===== src/rtl/data_mem_arbiter.sv =====
`timescale 1ns/1ps
`default_nettype none
// ============================================================================
// Module      : data_mem_arbiter
// Description : Two-port fixed-priority arbiter for a single-port data memory,
//               with port-1 starvation relief and 1-cycle read response routing.
// Revision    : 1.0 - initial release
// ============================================================================
module data_mem_arbiter #(
    parameter int DATA_WIDTH   = 32,
    parameter int ADDR_WIDTH   = 10,
    parameter int STARVE_LIMIT = 4
) (
    input  logic                  clk,
    input  logic                  rst_n,
    input  logic                  p0_req,
    input  logic                  p0_we,
    input  logic [3:0]            p0_be,
    input  logic [ADDR_WIDTH-1:0] p0_addr,
    input  logic [DATA_WIDTH-1:0] p0_wdata,
    output logic                  p0_gnt,
    output logic                  p0_rvalid,
    output logic [DATA_WIDTH-1:0] p0_rdata,
    input  logic                  p1_req,
    input  logic                  p1_we,
    input  logic [3:0]            p1_be,
    input  logic [ADDR_WIDTH-1:0] p1_addr,
    input  logic [DATA_WIDTH-1:0] p1_wdata,
    output logic                  p1_gnt,
    output logic                  p1_rvalid,
    output logic [DATA_WIDTH-1:0] p1_rdata,
    output logic                  mem_req,
    output logic                  mem_we,
    output logic [3:0]            mem_be,
    output logic [ADDR_WIDTH-1:0] mem_addr,
    output logic [DATA_WIDTH-1:0] mem_wdata,
    input  logic                  mem_rvalid,
    input  logic [DATA_WIDTH-1:0] mem_rdata
);

    localparam int                 c_CNT_W = $clog2(STARVE_LIMIT + 1);
    localparam logic [c_CNT_W-1:0] c_LIMIT = c_CNT_W'(STARVE_LIMIT);

    logic [c_CNT_W-1:0] r_starve_cnt;
    logic               r_rd_pend;
    logic               r_rd_owner;
    logic               w_starved;
    logic               w_p0_win;
    logic               w_p1_win;

    // Grants are qualified by rst_n so nothing reaches memory while in reset.
    assign w_starved = (r_starve_cnt == c_LIMIT);
    assign w_p1_win  = rst_n && p1_req && (w_starved || !p0_req);
    assign w_p0_win  = rst_n && p0_req && !w_p1_win;

    assign p0_gnt  = w_p0_win;
    assign p1_gnt  = w_p1_win;
    assign mem_req = w_p0_win | w_p1_win;

    always_comb begin
        mem_we    = 1'b0;
        mem_be    = '0;
        mem_addr  = '0;
        mem_wdata = '0;
        if (w_p1_win) begin
            mem_we    = p1_we;
            mem_be    = p1_be;
            mem_addr  = p1_addr;
            mem_wdata = p1_wdata;
        end else if (w_p0_win) begin
            mem_we    = p0_we;
            mem_be    = p0_be;
            mem_addr  = p0_addr;
            mem_wdata = p0_wdata;
        end
    end

    always_ff @(posedge clk or negedge rst_n) begin
        if (!rst_n) begin
            r_starve_cnt <= '0;
            r_rd_pend    <= 1'b0;
            r_rd_owner   <= 1'b0;
        end else begin
            if (!p1_req || w_p1_win) begin
                r_starve_cnt <= '0;
            end else if (!w_starved) begin
                r_starve_cnt <= r_starve_cnt + 1'b1;
            end
            // Fixed 1-cycle memory latency: a single stage tracks the owner.
            r_rd_pend  <= mem_req & ~mem_we;
            r_rd_owner <= w_p1_win;
        end
    end

    assign p0_rvalid = r_rd_pend & mem_rvalid & ~r_rd_owner;
    assign p1_rvalid = r_rd_pend & mem_rvalid &  r_rd_owner;
    assign p0_rdata  = mem_rdata;
    assign p1_rdata  = mem_rdata;

`ifndef SYNTHESIS
    a_one_gnt : assert property (@(posedge clk) disable iff (!rst_n)
        !(p0_gnt && p1_gnt));
    a_p0_rv : assert property (@(posedge clk) disable iff (!rst_n)
        p0_rvalid |-> $past(p0_gnt && !p0_we));
    a_p1_rv : assert property (@(posedge clk) disable iff (!rst_n)
        p1_rvalid |-> $past(p1_gnt && !p1_we));
    a_cnt_max : assert property (@(posedge clk) disable iff (!rst_n)
        r_starve_cnt <= c_LIMIT);
`endif

endmodule
`default_nettype wire


===== config.mk =====
export PLATFORM = asap7
export DESIGN_NAME = data_mem_arbiter
export DESIGN_NICKNAME = d
export VERILOG_FILES = /design/src/rtl/data_mem_arbiter.sv
export SDC_FILE = /design/constraint.sdc
export NUM_CORES = 1
export LEC_CHECK = 0
export BUFFER_PORTS_ARGS = -buffer_cell BUFx2_ASAP7_75t_R
export CAP_MARGIN = 20
export CORE_MARGIN = 1.5
export CORE_UTILIZATION = 28
export CORNER = BC
export DETAILED_ROUTE_END_ITERATION = 12
export PLACE_DENSITY = 0.82
export SLEW_MARGIN = 30
export SYNTH_ARGS = -nofsm -noshare
export SYNTH_HDL_FRONTEND = slang
export SYNTH_SLANG_ARGS = --single-unit

===== constraint.sdc =====
# times in ps, capacitances in fF
create_clock -name clk -period 210 [get_ports clk]
set_input_delay 31.5 -clock clk [delete_from_list [all_inputs] [get_ports clk]]
set_output_delay 31.5 -clock clk [all_outputs]
set_load 1 [all_outputs]

===== asap7_excerpts/config.mk =====
# From asap7/config.mk (excerpt)
# The design's config.mk overrides what is set with ?=.
export DONT_USE_CELLS          = *x1p*_ASAP7* *xp*_ASAP7*
export DONT_USE_CELLS          += SDF* ICG*
export MIN_ROUTING_LAYER       ?= M2
export MIN_CLK_ROUTING_LAYER   ?= M4
export MAX_ROUTING_LAYER       ?= M7

===== asap7_excerpts/tech.lef =====
# From asap7/lef/asap7_tech_1x_201209.lef (excerpt)
LAYER M1
  TYPE ROUTING ;
  DIRECTION VERTICAL ;
  PITCH 0.036 ;
  WIDTH 0.018 ;
END M1
LAYER M2
  TYPE ROUTING ;
  DIRECTION HORIZONTAL ;
  WIDTH 0.018 ;
  PITCH 0.045 0.036 ;
END M2
LAYER M3
  TYPE ROUTING ;
  DIRECTION VERTICAL ;
  PITCH 0.036 ;
  WIDTH 0.018 ;
END M3
LAYER M4
  TYPE ROUTING ;
  DIRECTION HORIZONTAL ;
  PITCH 0.048 ;
  WIDTH 0.024 ;
END M4
LAYER M5
  TYPE ROUTING ;
  DIRECTION VERTICAL ;
  PITCH 0.048 ;
  WIDTH 0.024 ;
END M5
LAYER M6
  TYPE ROUTING ;
  DIRECTION HORIZONTAL ;
  PITCH 0.064 ;
  WIDTH 0.032 ;
END M6
LAYER M7
  TYPE ROUTING ;
  DIRECTION VERTICAL ;
  PITCH 0.064 ;
  WIDTH 0.032 ;
  TYPE ROUTING ;
  DIRECTION VERTICAL ;
END M7
# From asap7/lef/asap7sc7p5t_28_R_1x_220121a.lef (excerpt)
SITE asap7sc7p5t
  CLASS CORE ;
  SIZE 0.054 BY 0.270 ;
END asap7sc7p5t

===== asap7_excerpts/setRC.tcl =====
# From asap7/setRC.tcl (excerpt)
# Resistance in kohm and capacitance in fF, per um of wire. Final timing uses extracted values instead.
set_layer_rc -layer M2 -resistance 4.62311E-02 -capacitance 1.84542E-01
set_layer_rc -layer M3 -resistance 3.63251E-02 -capacitance 1.53955E-01
set_layer_rc -layer M4 -resistance 2.03083E-02 -capacitance 1.89434E-01
set_layer_rc -layer M5 -resistance 1.93005E-02 -capacitance 1.71593E-01
set_layer_rc -layer M6 -resistance 1.18619E-02 -capacitance 1.76146E-01
set_layer_rc -layer M7 -resistance 1.25311E-02 -capacitance 1.47030E-01
set_wire_rc -signal -resistance 3.23151E-02 -capacitance 1.73323E-01
set_wire_rc -clock -resistance 5.13971E-02 -capacitance 1.44549E-01

===== asap7_excerpts/cells.lib =====
/* Parts of the Liberty data used for synthesis and timing (excerpt, values as in the source). It
   holds, for a selection of cell families, the type with the most instances after synthesis (run
   1). Some cells of the worst setup path after layout (run 1) are included. Some of that path's
   arcs have their delay table, with only the index points near the path's slews and loads. Of an
   arc's conditions, only those that set its delay on the path are kept. All files have the units
   and conditions of the first. Everything else is left out. */
/* asap7/lib/NLDM/asap7sc7p5t_AO_RVT_FF_nldm_211120.lib.gz */
library (asap7sc7p5t_AO_RVT_FF_nldm_211120) {
  delay_model : table_lookup;
  capacitive_load_unit (1,ff);
  leakage_power_unit : "1pW";
  time_unit : "1ps";
  voltage_unit : "1V";
  nom_temperature : 0;
  nom_voltage : 0.77;
  operating_conditions (PVT_0P77V_0C) {
    process : 1;
    temperature : 0;
    voltage : 0.77;
  }
  lu_table_template (delay_template_7x7_x1) {
    variable_1 : input_net_transition;
    variable_2 : total_output_net_capacitance;
  }
  cell (AO32x1_ASAP7_75t_R) {
    area : 0.11664;
    leakage_power () {
      value : 81.0493;
    }
    pin (Y) {
      direction : output;
      function : "(A1 * A2 * A3) + (B1 * B2)";
    }
    pin (A1) {
      direction : input;
      capacitance : 0.555933;
    }
    pin (A2) {
      direction : input;
      capacitance : 0.469737;
    }
    pin (A3) {
      direction : input;
      capacitance : 0.517448;
    }
    pin (B1) {
      direction : input;
      capacitance : 0.485909;
    }
    pin (B2) {
      direction : input;
      capacitance : 0.443089;
    }
  }
  cell (AO32x2_ASAP7_75t_R) {
    area : 0.13122;
    pin (Y) {
      direction : output;
      function : "(A1 * A2 * A3) + (B1 * B2)";
      timing () {
        related_pin : "B1";
        timing_sense : positive_unate;
        timing_type : combinational;
        when : "(A1 * A2 * !A3 * B2)";
        cell_rise (delay_template_7x7_x1) {
          index_1 ("5, 10, 20, 40");
          index_2 ("1.44, 2.88");
          values ( \
            "20.9609, 24.0668", \
            "22.4405, 25.5606", \
            "25.3464, 28.4376", \
            "30.4069, 33.5523" \
          );
        }
      }
    }
    pin (A1) {
      direction : input;
      capacitance : 0.561922;
    }
    pin (A2) {
      direction : input;
      capacitance : 0.469544;
    }
    pin (A3) {
      direction : input;
      capacitance : 0.517215;
    }
    pin (B1) {
      direction : input;
      capacitance : 0.487359;
    }
    pin (B2) {
      direction : input;
      capacitance : 0.443631;
    }
  }
}
/* asap7/lib/NLDM/asap7sc7p5t_INVBUF_RVT_FF_nldm_220122.lib.gz */
library (asap7sc7p5t_INVBUF_RVT_FF_nldm_211120) {
  lu_table_template (delay_template_7x7_x1) {
    variable_1 : input_net_transition;
    variable_2 : total_output_net_capacitance;
  }
  cell (BUFx12f_ASAP7_75t_R) {
    area : 0.26244;
    pin (Y) {
      direction : output;
      function : "A";
      timing () {
        related_pin : "A";
        timing_sense : positive_unate;
        timing_type : combinational;
        cell_rise (delay_template_7x7_x1) {
          index_1 ("10, 20, 40");
          index_2 ("11.52, 23.04");
          values ( \
            "15.1454, 18.3575", \
            "17.655, 20.8807", \
            "21.0962, 24.3763" \
          );
        }
      }
    }
    pin (A) {
      direction : input;
      capacitance : 2.60175;
    }
  }
  cell (BUFx2_ASAP7_75t_R) {
    area : 0.0729;
    leakage_power () {
      value : 86.9786;
    }
    pin (Y) {
      direction : output;
      function : "A";
    }
    pin (A) {
      direction : input;
      capacitance : 0.577042;
    }
  }
  cell (INVx1_ASAP7_75t_R) {
    area : 0.04374;
    leakage_power () {
      value : 32.6162;
    }
    pin (Y) {
      direction : output;
      function : "!A";
    }
    pin (A) {
      direction : input;
      capacitance : 0.683716;
    }
  }
}
/* asap7/lib/NLDM/asap7sc7p5t_OA_RVT_FF_nldm_211120.lib.gz */
library (asap7sc7p5t_OA_RVT_FF_nldm_211120) {
  lu_table_template (delay_template_7x7_x1) {
    variable_1 : input_net_transition;
    variable_2 : total_output_net_capacitance;
  }
  cell (OA31x2_ASAP7_75t_R) {
    area : 0.2187;
    pin (Y) {
      direction : output;
      function : "(A1 * B1) + (A2 * B1) + (A3 * B1)";
      timing () {
        related_pin : "A3";
        timing_sense : positive_unate;
        timing_type : combinational;
        cell_rise (delay_template_7x7_x1) {
          index_1 ("10, 20, 40");
          index_2 ("1.44, 2.88, 5.76, 11.52");
          values ( \
            "19.6394, 22.3431, 26.8892, 34.9914", \
            "22.4587, 25.1474, 29.6834, 37.7863", \
            "26.8276, 29.5638, 34.2378, 42.4194" \
          );
        }
      }
    }
    pin (A1) {
      direction : input;
      capacitance : 0.976859;
    }
    pin (A2) {
      direction : input;
      capacitance : 0.981166;
    }
    pin (A3) {
      direction : input;
      capacitance : 1.15869;
    }
    pin (B1) {
      direction : input;
      capacitance : 0.556164;
    }
  }
}
/* asap7/lib/NLDM/asap7sc7p5t_SIMPLE_RVT_FF_nldm_211120.lib.gz */
library (asap7sc7p5t_SIMPLE_RVT_FF_nldm_250407) {
  lu_table_template (delay_template_7x7) {
    variable_1 : input_net_transition;
    variable_2 : total_output_net_capacitance;
  }
  cell (AND3x1_ASAP7_75t_R) {
    area : 0.08748;
    cell_leakage_power : 64.4823;
    leakage_power () {
      value : 64.4823;
    }
    pin (Y) {
      direction : output;
      function : "(A * B * C)";
    }
    pin (A) {
      direction : input;
      capacitance : 0.653322;
    }
    pin (B) {
      direction : input;
      capacitance : 0.612447;
    }
    pin (C) {
      direction : input;
      capacitance : 0.645417;
    }
  }
  cell (NAND2x1_ASAP7_75t_R) {
    area : 0.08748;
    pin (Y) {
      direction : output;
      function : "(!A) + (!B)";
      timing () {
        related_pin : "A";
        timing_sense : negative_unate;
        timing_type : combinational;
        cell_rise (delay_template_7x7) {
          index_1 ("20, 40, 80");
          index_2 ("1.44, 2.88");
          values ( \
            "14.6909, 18.764", \
            "19.5726, 24.8797", \
            "26.6672, 33.6571" \
          );
        }
      }
    }
    pin (A) {
      direction : input;
      capacitance : 1.07898;
    }
    pin (B) {
      direction : input;
      capacitance : 1.08055;
    }
  }
}
/* asap7/lib/NLDM/asap7sc7p5t_SEQ_RVT_FF_nldm_220123.lib */
library (asap7sc7p5t_SEQ_RVT_FF_nldm_220123) {
  lu_table_template (delay_template_7x7) {
    variable_1 : input_net_transition;
    variable_2 : total_output_net_capacitance;
  }
  cell (DFFASRHQNx1_ASAP7_75t_R) {
    area : 0.37908;
    leakage_power () {
      value : 190.671;
    }
    pin (QN) {
      direction : output;
      function : "IQN";
      timing () {
        related_pin : "CLK";
        timing_sense : non_unate;
        timing_type : rising_edge;
        cell_fall (delay_template_7x7) {
          index_1 ("5, 10");
          index_2 ("1.44, 2.88");
          values ( \
            "40.4407, 46.7566", \
            "41.9779, 48.2945" \
          );
        }
      }
    }
    pin (CLK) {
      direction : input;
      capacitance : 0.503152;
    }
    pin (D) {
      direction : input;
      capacitance : 0.623429;
    }
    pin (RESETN) {
      direction : input;
      capacitance : 0.802909;
    }
    pin (SETN) {
      direction : input;
      capacitance : 1.16446;
    }
    ff (IQN,IQNN) {
      clear : "!SETN";
      clocked_on : "CLK";
      next_state : "!D";
      preset : "!RESETN";
    }
  }
}

======== Word level (Yosys, flattened, before mapping) ========
Cells that the tools add are included.
Widths: inputs -> output; s select.
operators by class
  mux-type cells .......................... 10
  bitwise gates (word level) .............. 7
  equality and inequality tests ........... 2
  reductions and logical operators ........ 9
  add/sub/neg operators ................... 1
operators by type and width
  kind                 number
  $mux 32              2
  $mux 10              2
  $mux 4               2
  $mux 3               2
  $and 1x1->1          4
  $logic_and 1x1->1    4
  $add 3x1->3 const B  1
  $eq 3x3->1 const B   1
  $logic_not 1->1      3
  $logic_or 1x1->1     2
  $mux 1               2
  $ne 2x1->1 const B   1
  $not 1->1            2
  $or 1x1->1           1
storage, ports and cells
  logic and storage cells ................. 32
  output and inout port bits .............. 116
  bits in registers ....................... 5
  input bits .............................. 131

======== Longest topological paths before layout ========
Gate-level depths: netlist (run 1).
  word-level depth ........................ 9
  depth in mapped cells ................... 6
  gate-level depth less buffers ........... 3

======== Worst setup path before layout (run 1) ========
OpenSTA, ideal clock, no wires.
  kind .................................... register to output
  from .................................... reg r_starve_cnt[0]
  to ...................................... out mem_addr[0]
  arrival ................................. 146.9 ps
  buffers on the path ..................... 2
  path slack .............................. 31.6 ps
  cell stages (with the launch flop) ...... 6
  required time ........................... 178.5 ps
  cell sequence ........................... DFFASRHQNx1 > NAND2x1 > OA31x2 > BUFx6f > BUFx12f > AO32x2
between the ends
  word-level cells in the longest chain between the ends .. 7
RTL lines
  element                 line  text
  start, declared         44    logic [c_CNT_W-1:0] r_starve_cnt;
  start signal, assigned  87    r_starve_cnt <= r_starve_cnt + 1'b1;
  $eq 3x3->1              52    assign w_starved = (r_starve_cnt == c_LIMIT);
  $logic_or 1x1->1        53    assign w_p1_win = rst_n && p1_req && (w_starved || !p0_req);
  $logic_and 1x1->1       53
  $logic_not 1->1         54    assign w_p0_win = rst_n && p0_req && !w_p1_win;
  $logic_and 1x1->1       54
  via p0_gnt              21    output logic p0_gnt,
  $mux 10                 70    end else if (w_p0_win) begin
  $mux 10                 65    if (w_p1_win) begin
  end, declared           35    output logic [ADDR_WIDTH-1:0] mem_addr,
The timed path passes the listed nets, and every way through them passes these cells.

======== Final worst setup path (run 1) ========
  from .................................... reg r_starve_cnt[0]
  to ...................................... out mem_addr[2]
between the ends
  word-level cells in the longest chain between the ends .. 7
RTL lines
  element              line
  $eq 3x3->1 *         52
  $logic_or 1x1->1 *   53
  $logic_and 1x1->1 *  53
  $logic_not 1->1      54
  $logic_and 1x1->1    54
  $mux 10              70
  $mux 10 *            65
Mark *: on every way between the ends. The rest lies on a longest branch, timed or not.

======== Cells and area after synthesis (run 1), for the excerpt's cell types ========
instances and area
  cell type                      number  area of all instances (µm²)
  BUFx2                          77      5.613
  AO32x1                         39      4.549
  AO32x2                         8       1.050
  INVx1                          7       0.306
  DFFASRHQNx1                    5       1.895
  AND3x1                         3       0.262
  BUFx12f                        1       0.262
  OA31x2                         1       0.219
  NAND2x1                        1       0.087
  types not in the excerpt (11)  15      2.100
  all cells                      157     16.344

======== Worst setup path after layout (run 1), arc by arc ========
Loads are pin plus wire capacitance. Wire resistance can move a delay away from a plain table lookup.
launch
  kind .................................... register to output
  launch clock arrival .................... 26.4 ps
arc by arc
  cell type    timing arc  transitions  input wire delay (ps)  input slew (ps)  fanout  load (fF)  cell delay (ps)
  DFFASRHQNx1  CLK->QN     rise->fall   0.0                    9.4              2       1.96       44.0
  NAND2x1      A->Y        fall->rise   0.2                    22.5             2       2.16       17.3
  OA31x2       A3->Y       rise->rise   0.3                    20.7             2       3.76       26.6
  BUFx12f      A->Y        rise->rise   0.2                    16.9             33      20.69      17.8
  AO32x2       B1->Y       rise->rise   3.0                    19.5             1       0.67       23.5
  BUFx2        A->Y        rise->rise   0.1                    8.7              1       1.35       13.8
end of the path
  arrival ................................. 173.4 ps
  required time ........................... 178.5 ps
  path slack .............................. 5.1 ps

==> flow_metrics.tcl, run 1 <==
set metrics [dict create \
    num-nets-final 380 \
    tritoncts.num_buffers 3 \
    syn-cell-area_um2 16.3 \
    arrival_ps 173 \
    grtUsageTotal_pct 6.75 \
    cts_tree "done" \
    synth_area_per_cell_um2 0.104 \
    place.gp.congestion 0.547 \
    end_kind "output port" \
    first_pass_grt_wire_length_um 991 \
    synth_seq_area_share_pct 11.6 \
    ctsHtreeMaxLevel 1 \
    synth.area.top_cells "BUFx2_ASAP7_75t_R (34%), AO32x1_ASAP7_75t_R (28%), DFFASRHQNx1_ASAP7_75t_R (12%)" \
    critical-path-top-delay-family "compound AO/OA/AOI/OAI gates" \
    critical-path-slowest-cell "DFFASRHQNx1_ASAP7_75t_R" \
    timing_max_transition_violations_final 0 \
    pin_count 247 \
    critical_path.max_stage_delay_ps 44 \
    cp_num_buf_inv 2 \
    design_power_total_uw 202 \
    synth_compound_area_share_pct 43.3 \
    dr.first_iter.drc_count 78 \
    drtPass1Iterations 4 \
    route.m3.wl_um 265 \
    dp_cells 293 \
    synth_warnings 1 \
    die_width_um 10.6 \
    path_cells "NAND2x1, OA31x2, BUFx12f, AO32x2, BUFx2" \
    via_per_inst 6.80 \
    core_area_um2 55.5 \
    drive_gt1_share_pct 73.4 \
    postSynthCellCount 157 \
    final_common_cell "BUFx2_ASAP7_75t_R" \
    num_rows 27 \
    drtAntennaViolNets 0 \
    synth_area_leader_cell "BUFx2_ASAP7_75t_R" \
    cts_sinks 5 \
    synth-main-ff-cell "DFFASRHQNx1_ASAP7_75t_R" \
    m4RoutedLength_um 127 \
    antenna-diode-count 0 \
    fin_worst_skew_ps 1.20 \
    synth_simple_gate_area_share_pct 4.64 \
    areaGrowthSynthToFinish_pct 51.3 \
    wirelength_um 695 \
    finalHoldViolCount 0 \
    gr_ovfl_total 0 \
    final-setup-viol-count 0 \
    peakVddDrop_uv 1770 \
    finalCriticalPeriod_ps 205 \
    fillerInstances 291 \
    status "finished clean" \
    worst_hold_path_type "input pin to async pin" \
    period_utilisation_layout_pct 97.5 \
    fmax_mhz 4880 \
    die_area_um2 113 \
    instances_no_fill 302 \
    max_slew.worst_pin.slew_ps 40.8 \
    synth_async_sr_flop_share_pct 100 \
    detailedPlacementHpwl_um 582 \
    max_cap_viol_count 0 \
    setup_slack_ps 5.15 \
    m2_length_um 200 \
    worstPathMaxFanout 33 \
    maxSlewHeadroom_pct 87.3 \
    seq_area_um2 1.90 \
    clkLatencyLatePin_ps 27 \
    synth_comb_area_leader "compound AO/OA/AOI/OAI gates" \
    post_synth_num_cell_types 20 \
    synth_xor_xnor_area_share_pct 0.981 \
    largest_net_degree_at_the_start_of_global_routing 34 \
    clk_root_buf "BUFx2_ASAP7_75t_R" \
    timing.critical_path.from_type "register" \
    yosys.area_share.adder_pct 0 \
    initial_core_util_pct 29.4 \
    path_clk_slew_ps 9 \
    most_frequent_cells_in_the_layout "BUFx2_ASAP7_75t_R (155), AO32x1_ASAP7_75t_R (39), AO32x2_ASAP7_75t_R (8), BUFx3_ASAP7_75t_R (7), INVx1_ASAP7_75t_R (6)" \
    timing.critical_path.required_ps 179 \
    tns_ps 0 \
    detailedPlace.worstSlack_ps 18.2 \
    timing.setup.critical_path_class "register to output port" \
    total_leakage_power_uw 0.0132 \
    wl_per_cell_um 2.30 \
    drcViolationCount 0 \
    multiInputGateArea_um2 7.99 \
    cts.path.max_buffers 2 \
    postSynthRegisterBits 5 \
    power.density_cell_area_nw_per_um2 8170 \
    port_buf_inserts 150 \
    chipHeight_um 10.6 \
    first_global_vias 1981 \
    synthDominantCellAreaShare_pct 34.3 \
    via_count 2055 \
]
-- worst reg2reg max path, stage delays in order (launching register included) --
cell and delay [ps]:
DFFASRHQNx1_ASAP7_75t_R 47, INVx2_ASAP7_75t_R 15, AO31x2_ASAP7_75t_R 23, BUFx6f_ASAP7_75t_R 19, AND2x2_ASAP7_75t_R 20
-- repair_timing --
| action | in CTS | in global routing |
|---|---|---|
| endpoints found under the setup margin | 48 | 47 |
| hold buffers | 1 | 0 |
| pin swaps | 1 | 11 |
| resized for setup | 0 | 3 |
| endpoints found under the hold margin | 2 | 0 |
| setup buffers | 3 | 1 |
| gates cloned | 0 | 0 |
-- power by group --
part / switching [uW] / leakage [uW] / internal [uW] / total [uW]
Combinational: 52.5 / 0.0125 / 80.3 / 133
Sequential: 1.80 / 0.000535 / 27.0 / 28.8
Clock: 15.4 / 0.000174 / 25.0 / 40.4
-- layout make-up --
type	instances	share of cell area, %
inverters	7	1.30
repair buffers	163	50.3
well taps	54	6.37
multi-input cells	64	32.3
flip-flops and latches	5	7.67
clock buffers	4	1.18
tie cells	5	0.884
-- state kept, by name, summed over array words and instances, names as in the netlist --
signal        count
r_rd_pend         1
r_starve_cnt      3
r_rd_owner        1
-- synth_stat cells, types with 2 or more instances --
library cell	count
AO32x1_ASAP7_75t_R	39
AND3x1_ASAP7_75t_R	3
OAI21x1_ASAP7_75t_R	2
AND2x2_ASAP7_75t_R	2
AO32x2_ASAP7_75t_R	8
DFFASRHQNx1_ASAP7_75t_R	5
INVx1_ASAP7_75t_R	7
AOI221x1_ASAP7_75t_R	3
BUFx2_ASAP7_75t_R	77
-- worst paths after layout --
kind | slack, ps | start | end | cells past startpoint
max in group asynchronous | 164 | rst_n | r_rd_pend | 3
worst min-delay path | 12 | rst_n | r_starve_cnt[1] | 2
worst max-delay path | 5 | r_starve_cnt[0] | mem_addr[2] | 5
worst min register to register | 62 | r_starve_cnt[2] | r_starve_cnt[0] | 2
min in group clk | 18 | p0_we | r_rd_pend | 2
worst max register to register | 72 | r_starve_cnt[2] | r_rd_owner | 4
-- metal layers --
layer / share of wire [%] / track usage [%]
M2: 29 / 12.4
M3: 38 / 11.4
M4: 18 / 4.37
M5: 13 / 4.59
M6: 1.7 / 1.32
M7: 0 / 0
-- through the flow --
stage	util [%]	area, um2	hold WS (ps)
after floorplan	-	16.5	14.6
after global placement	42.9	23.8	35.9
after detailed placement	42.9	23.8	36.1
after CTS	44.1	24.5	11.2
after global routing	44.5	24.7	9.96
final	44.5	24.7	11.7
-- logic make-up after synthesis --
family                    after synthesis
buffers and inverters                  87
other                                   1
and+or+nand+nor                         8
xor gates and xnor gates                1
DFF                                     5
AOI/OAI and AO/OA                      55
(Power assumes the default switching activity.)
==> run 2: changes to the inputs <==
--- a/config.mk
+++ b/config.mk
@@ -11,6 +11,7 @@
 export CORE_UTILIZATION = 28
 export CORNER = BC
 export DETAILED_ROUTE_END_ITERATION = 12
+export GPL_TIMING_DRIVEN = 0
 export PLACE_DENSITY = 0.82
 export SLEW_MARGIN = 30
 export SYNTH_ARGS = -nofsm -noshare
==> run 2 against run 1 <==
Routed wire length is 40% higher. Combinational power is 53% higher. Highest routed layer is now M5. Clock skew is 0.28 ps lower.
==> flow_metrics.tcl, run 2 (synthesis gave the netlist of run 1 again) <==
set metrics [dict create \
    clk_root_buf "BUFx2_ASAP7_75t_R" \
    detailedPlacementHpwl_um 884 \
    tns_ps 0 \
    port_buf_inserts 214 \
    r2r-end "r_rd_pend" \
    arrival_ps 178 \
    fin_worst_skew_ps 0.916 \
    end_kind "output port" \
    finalHoldViolCount 0 \
    peakVddDrop_uv 1870 \
    path_cells "BUFx3, INVx2, OA31x2, BUFx6f, BUFx12f, AO32x2, BUFx3" \
    drtAntennaViolNets 0 \
    critical-path-top-delay-family "buffers and inverters" \
    path_clk_slew_ps 9 \
    worst_hold_path_type "input pin to async pin" \
    critical_path.max_stage_delay_ps 38 \
    fillerInstances 329 \
    most_frequent_cells_in_the_layout "BUFx2_ASAP7_75t_R (273), AO32x1_ASAP7_75t_R (39), BUFx3_ASAP7_75t_R (28), AO32x2_ASAP7_75t_R (8)" \
    timing_max_transition_violations_final 0 \
    num-nets-final 520 \
    timing.setup.critical_path_class "register to output port" \
    max_cap_viol_count 0 \
    ctsHtreeMaxLevel 1 \
    chipHeight_um 10.6 \
    maxSlewHeadroom_pct 88.7 \
    cts_tree "done" \
    place.gp.congestion 0.554 \
    antenna-diode-count 0 \
    fin_hold_ws_ps 4.89 \
    timing.critical_path.required_ps 179 \
    drtPass1Iterations 2 \
    grtUsageTotal_pct 9.65 \
    via_per_inst 6.00 \
    final-setup-viol-count 0 \
    dr.first_iter.drc_count 93 \
    worstPathMaxFanout 10 \
    m2_length_um 277 \
    largest_registers "r_starve_cnt x3, r_rd_owner x1, r_rd_pend x1" \
    power.density_cell_area_nw_per_um2 7680 \
    path_depth 7 \
    max_slew.worst_pin.slew_ps 36.1 \
    initial_core_util_pct 29.4 \
    fmax_mhz 4780 \
    cts.path.max_buffers 2 \
    clkLatencyLatePin_ps 26 \
    route.m3.wl_um 370 \
    die_area_um2 113 \
    finalCriticalPeriod_ps 209 \
    max_ffs_per_register 3 \
    final_common_cell "BUFx2_ASAP7_75t_R" \
    num_rows 27 \
    drcViolationCount 0 \
    tritoncts.num_buffers 3 \
    cts_sinks 5 \
    m4RoutedLength_um 198 \
    pin_count 247 \
    wl_per_cell_um 2.20 \
    first_global_vias 2608 \
    timing.critical_path.from_type "register" \
    largest_net_degree_at_the_start_of_global_routing 12 \
    gr_ovfl_total 0 \
    total_leakage_power_uw 0.0200 \
    setup_slack_reg_to_reg_ps 60 \
    status "finished clean" \
    timing.rr.start "r_starve_cnt[1]" \
    worst_setup_path_startpoint "r_starve_cnt[1]" \
    crit_path_frequent_cell "BUFx3_ASAP7_75t_R" \
    cp_num_buf_inv 5 \
    grt_setup_unrepaired "yes" \
    die_width_um 10.6 \
    first_pass_grt_wire_length_um 1370 \
    highest_layer "M5" \
    registers.top_by_ff_count "r_starve_cnt" \
    worst-r2r-cell-count 7 \
    core_area_um2 55.5 \
    drive_gt1_share_pct 83.2 \
    period_utilisation_layout_pct 99.7 \
    wirelength_um 973 \
    via_count 2654 \
    areaGrowthSynthToFinish_pct 116 \
    critical-path-slowest-cell "DFFASRHQNx1_ASAP7_75t_R" \
]
==> run 2: final cells by class <==
cell class / count / area (um2) / share of cell area [%]
tap: 54 / 1.57 / 4.46
timing repair buffer: 223 / 16.7 / 47.3
clock buffer: 4 / 0.292 / 0.827
tie: 5 / 0.219 / 0.620
inverter: 7 / 0.335 / 0.951
sequential: 5 / 1.90 / 5.37
multi-input combinational: 64 / 7.99 / 22.7
buffer: 80 / 6.27 / 17.8
==> run 2: metrics by stage <==
| step | total power (uW) | util (%) | area (um2) | std cells | worst slack, ps |
|---|---|---|---|---|---|
| after floorplan | 115 | - | 16.5 | 161 | 31.6 |
| after global placement | 217 | 60.7 | 33.7 | 429 | 5.72 |
| after detailed placement | 219 | 60.7 | 33.7 | 429 | 5.65 |
| after CTS | 265 | 62.3 | 34.6 | 437 | 0.190 |
| after global routing | 282 | 63.5 | 35.3 | 442 | -5.03 |
| final | 271 | 63.5 | 35.3 | 442 | 0.578 |
==> run 2: how the worst max path moves through the flow <==
stage / end / slack, ps
after floorplan: mem_addr[0] / 32
after global placement: mem_wdata[30] / 6
after detailed placement: mem_wdata[28] / 6
after CTS: mem_wdata[16] / 0.2
after global routing: mem_addr[2] / -5
final: mem_addr[3] / 0.6
==> run 2: worst register-to-register path: stages (launching register included) <==
cell and delay (ps):
DFFASRHQNx1_ASAP7_75t_R 38, BUFx3_ASAP7_75t_R 17, INVx2_ASAP7_75t_R 5, OA31x2_ASAP7_75t_R 21, BUFx6f_ASAP7_75t_R 17, BUFx12f_ASAP7_75t_R 13, BUFx3_ASAP7_75t_R 13, AOI221x1_ASAP7_75t_R 11
==> run 2: report_power, final <==
part           total, uW  leakage, uW  internal [uW]  switching, uW
clock network       40.0     0.000174           24.9           15.0
logic                203       0.0193            129           73.6
registers           28.2     0.000535           27.1           1.18
==> run 2: timing repair <==
| action | 4_1_cts | 5_1_grt |
|---|---|---|
| hold buffers | 0 | 0 |
| gates resized for setup | 12 | 15 |
| setup buffers | 4 | 5 |
| endpoints found under the setup margin | 48 | 47 |
==> run 2: routing by layer <==
| metal | global-route usage [%] | up-vias |
|---|---|---|
| M3 | 17.6 | 319 |
| M5 | 6.04 | 0 |
| M7 | 0 | - |
| M6 | 0 | 0 |
| M4 | 7.35 | 114 |
| M1 | - | 1001 |
| M2 | 16.8 | 1220 |
==> run 3: changes to the inputs <==
--- a/config.mk
+++ b/config.mk
@@ -8,11 +8,14 @@
 export BUFFER_PORTS_ARGS = -buffer_cell BUFx2_ASAP7_75t_R
 export CAP_MARGIN = 20
 export CORE_MARGIN = 1.5
-export CORE_UTILIZATION = 28
+export CORE_UTILIZATION = 29
 export CORNER = BC
+export CTS_BUF_LIST = BUFx4_ASAP7_75t_R BUFx8_ASAP7_75t_R
+export CTS_CLUSTER_DIAMETER = 10
 export DETAILED_ROUTE_END_ITERATION = 12
 export GPL_TIMING_DRIVEN = 0
-export PLACE_DENSITY = 0.82
+export HOLD_SLACK_MARGIN = 12.0
+export PLACE_DENSITY = 0.85
 export SLEW_MARGIN = 30
 export SYNTH_ARGS = -nofsm -noshare
 export SYNTH_HDL_FRONTEND = slang
==> run 3 against run 2 <==
The flow now finishes with violations (negative setup slack). Register-to-register slack lost 10 ps. Final area grew 1.8%. Count of clock-buffer cells in the layout is the same. Cell count grew 0.90%. Sequential power grew 3%. Clock power grew 52%. Core utilization grew 2.6 points. Non-clock buffer count grew 4. Die area shrank 2.5%. Maximum frequency shrank 2.4%. First-iteration DRC count shrank 33%. Sequential share of layout area shrank 0.096 points. Critical path type unchanged.
==> flow_metrics.tcl, run 3 (synthesis gave the netlist of run 1 again) <==
set metrics [dict create \
    registers.top_by_ff_count "r_starve_cnt" \
    initial_core_util_pct 30.1 \
    first_pass_grt_wire_length_um 1430 \
    fmax_mhz 4660 \
    grtUsageTotal_pct 10.2 \
    wirelength_um 974 \
    port_buf_inserts 214 \
    internal-power_uw 204 \
    die_area_um2 110 \
    pin_count 247 \
    end_kind "output port" \
    switching_share_pct 30.9 \
    areaGrowthSynthToFinish_pct 120 \
    via_per_inst 5.99 \
    net-switching-power_uw 91.2 \
    grt_setup_unrepaired "yes" \
    period_utilisation_layout_pct 102 \
    place.gp.congestion 0.539 \
    path_clk_slew_ps 9 \
    antenna-diode-count 0 \
    fin_worst_skew_ps 0.903 \
    chipHeight_um 10.5 \
    peakVddDrop_uv 2650 \
    worst-r2r-cell-count 7 \
    timing_max_transition_violations_final 0 \
    violations_in_the_final_reports "negative setup slack" \
    max_cap_viol_count 0 \
    worstPathMaxFanout 9 \
    m2_length_um 286 \
    share_clk_of_total_power_pct 20.6 \
    critical-path-slowest-cell "DFFASRHQNx1_ASAP7_75t_R" \
    max_slew.worst_pin.slew_ps 31.8 \
    ctsHtreeMaxLevel 1 \
    final_common_cell "BUFx2_ASAP7_75t_R" \
    path_cells "NAND2x1, OA31x2, BUFx6f, BUFx6f, AO32x1, BUFx3" \
    timing.critical_path.from_type "register" \
    clk_root_buf "BUFx4_ASAP7_75t_R" \
    cp_num_buf_inv 3 \
    utilization_pct 66.1 \
    drcViolationCount 0 \
    die_width_um 10.5 \
    most_frequent_cells_in_the_layout "BUFx2_ASAP7_75t_R (271), AO32x1_ASAP7_75t_R (39), BUFx3_ASAP7_75t_R (28), AO32x2_ASAP7_75t_R (8), BUFx6f_ASAP7_75t_R (7)" \
    arrival_ps 183 \
    finalHoldViolCount 0 \
    final_area_um2 35.9 \
    crit_path_frequent_cell "BUFx6f_ASAP7_75t_R" \
    place_area_um2 33.7 \
    cts_tree "done" \
    detailedPlace.worstSlack_ps 6.36 \
    drive_gt1_share_pct 83.4 \
    cts.path.max_buffers 2 \
    largest_net_degree_at_the_start_of_global_routing 11 \
    max_ffs_per_register 3 \
    finalCriticalPeriod_ps 215 \
    first_global_vias 2601 \
    gr_ovfl_total 0 \
    status "complete, but fails checks" \
    drtPass1Iterations 3 \
    wl_per_cell_um 2.18 \
    m4RoutedLength_um 184 \
    cts_sinks 5 \
    tritoncts.num_buffers 3 \
    path_depth 6 \
    power.sequential.fraction_pct 9.8 \
    num_rows 27 \
    critical_path.max_stage_delay_ps 44 \
    drtAntennaViolNets 0 \
    power.density_cell_area_nw_per_um2 8220 \
    route.m3.wl_um 379 \
    clkLatencyLatePin_ps 34 \
    share_comb_of_total_power_pct 69.6 \
    maxSlewHeadroom_pct 90.1 \
    critical-path-top-delay-family "compound AO/OA/AOI/OAI gates" \
    via_count 2670 \
    total_leakage_power_uw 0.0206 \
    detailedPlacementHpwl_um 858 \
    timing.critical_path.required_ps 179 \
    core_area_um2 54.3 \
    final-setup-viol-count 45 \
    num-nets-final 524 \
    worst_hold_path_type "input pin to async pin" \
    largest_registers "r_starve_cnt x3, r_rd_owner x1, r_rd_pend x1" \
    setup_slack_ps -4.68 \
    timing.setup.critical_path_class "register to output port" \
    dr.first_iter.drc_count 62 \
]
## run 3: cell count changes in the layout (fill, tap and decap cells not counted)
cell / before / now
BUFx2_ASAP7_75t_R: 273 / 271
BUFx4f_ASAP7_75t_R: 3 / 0
BUFx4_ASAP7_75t_R: 0 / 4
BUFx6f_ASAP7_75t_R: 2 / 7
## run 3: power groups by stage
stage	registers [uW]	logic, uW	clock network [uW]
after floorplan	29.3	85.7	0
after global placement	29.5	188	0
after detailed placement	29.6	189	0
after CTS	28.3	208	59.9
after global routing	29.1	215	62.7
final	29.0	205	60.7
## run 3: per-layer routing
| layer | track usage (%) | share of wire [%] | up-vias |
|---|---|---|---|
| M7 | 0 | 0 | - |
| M6 | 0 | 0 | 0 |
| M5 | 6.84 | 13 | 0 |
| M4 | 8.29 | 19 | 128 |
| M3 | 17.9 | 39 | 301 |
| M2 | 17.7 | 29 | 1232 |
| M1 | - | - | 1009 |
## run 3: per-stage QoR
| step | setup TNS, ps | std cells | hold slack [ps] | total power (uW) |
|---|---|---|---|---|
| after floorplan | 0 | 161 | 14.6 | 115 |
| after global placement | 0 | 429 | 36.5 | 217 |
| after detailed placement | 0 | 429 | 36.4 | 219 |
| after CTS | -67.9 | 446 | 15.4 | 296 |
| after global routing | -291 | 446 | 15.8 | 307 |
| final | -77.0 | 446 | 15.2 | 295 |
## run 3: layout make-up
type	count	area, um2
repair buffers	228	17.1
clock buffers	4	0.408
plain buffers	79	6.39
multi-input cells	64	7.99
fillers	306	18.4
flip-flops and latches	5	1.90
well taps	54	1.57
inverters	7	0.335
tie cells	5	0.219
## run 3: worst paths after layout
check                                 from              end  slack, ps
setup / recovery           r_starve_cnt[0]      mem_addr[5]         -5
hold / removal                       rst_n  r_starve_cnt[1]         15
setup reg to reg           r_starve_cnt[0]        r_rd_pend         50
hold reg to reg            r_starve_cnt[0]  r_starve_cnt[0]         65
max in group asynchronous            rst_n        r_rd_pend        181
min in group clk                     rst_n  r_starve_cnt[1]         17
## run 3: what timing repair did
| action | in CTS | in global routing |
|---|---|---|
| setup endpoints to repair | 49 | 47 |
| hold buffers | 2 | 0 |
| pin swaps | 2 | 10 |
| endpoints found under the hold margin | 5 | 0 |
| resized for setup | 34 | 0 |
| cloned | 0 | 0 |
| setup buffers | 11 | 1 |
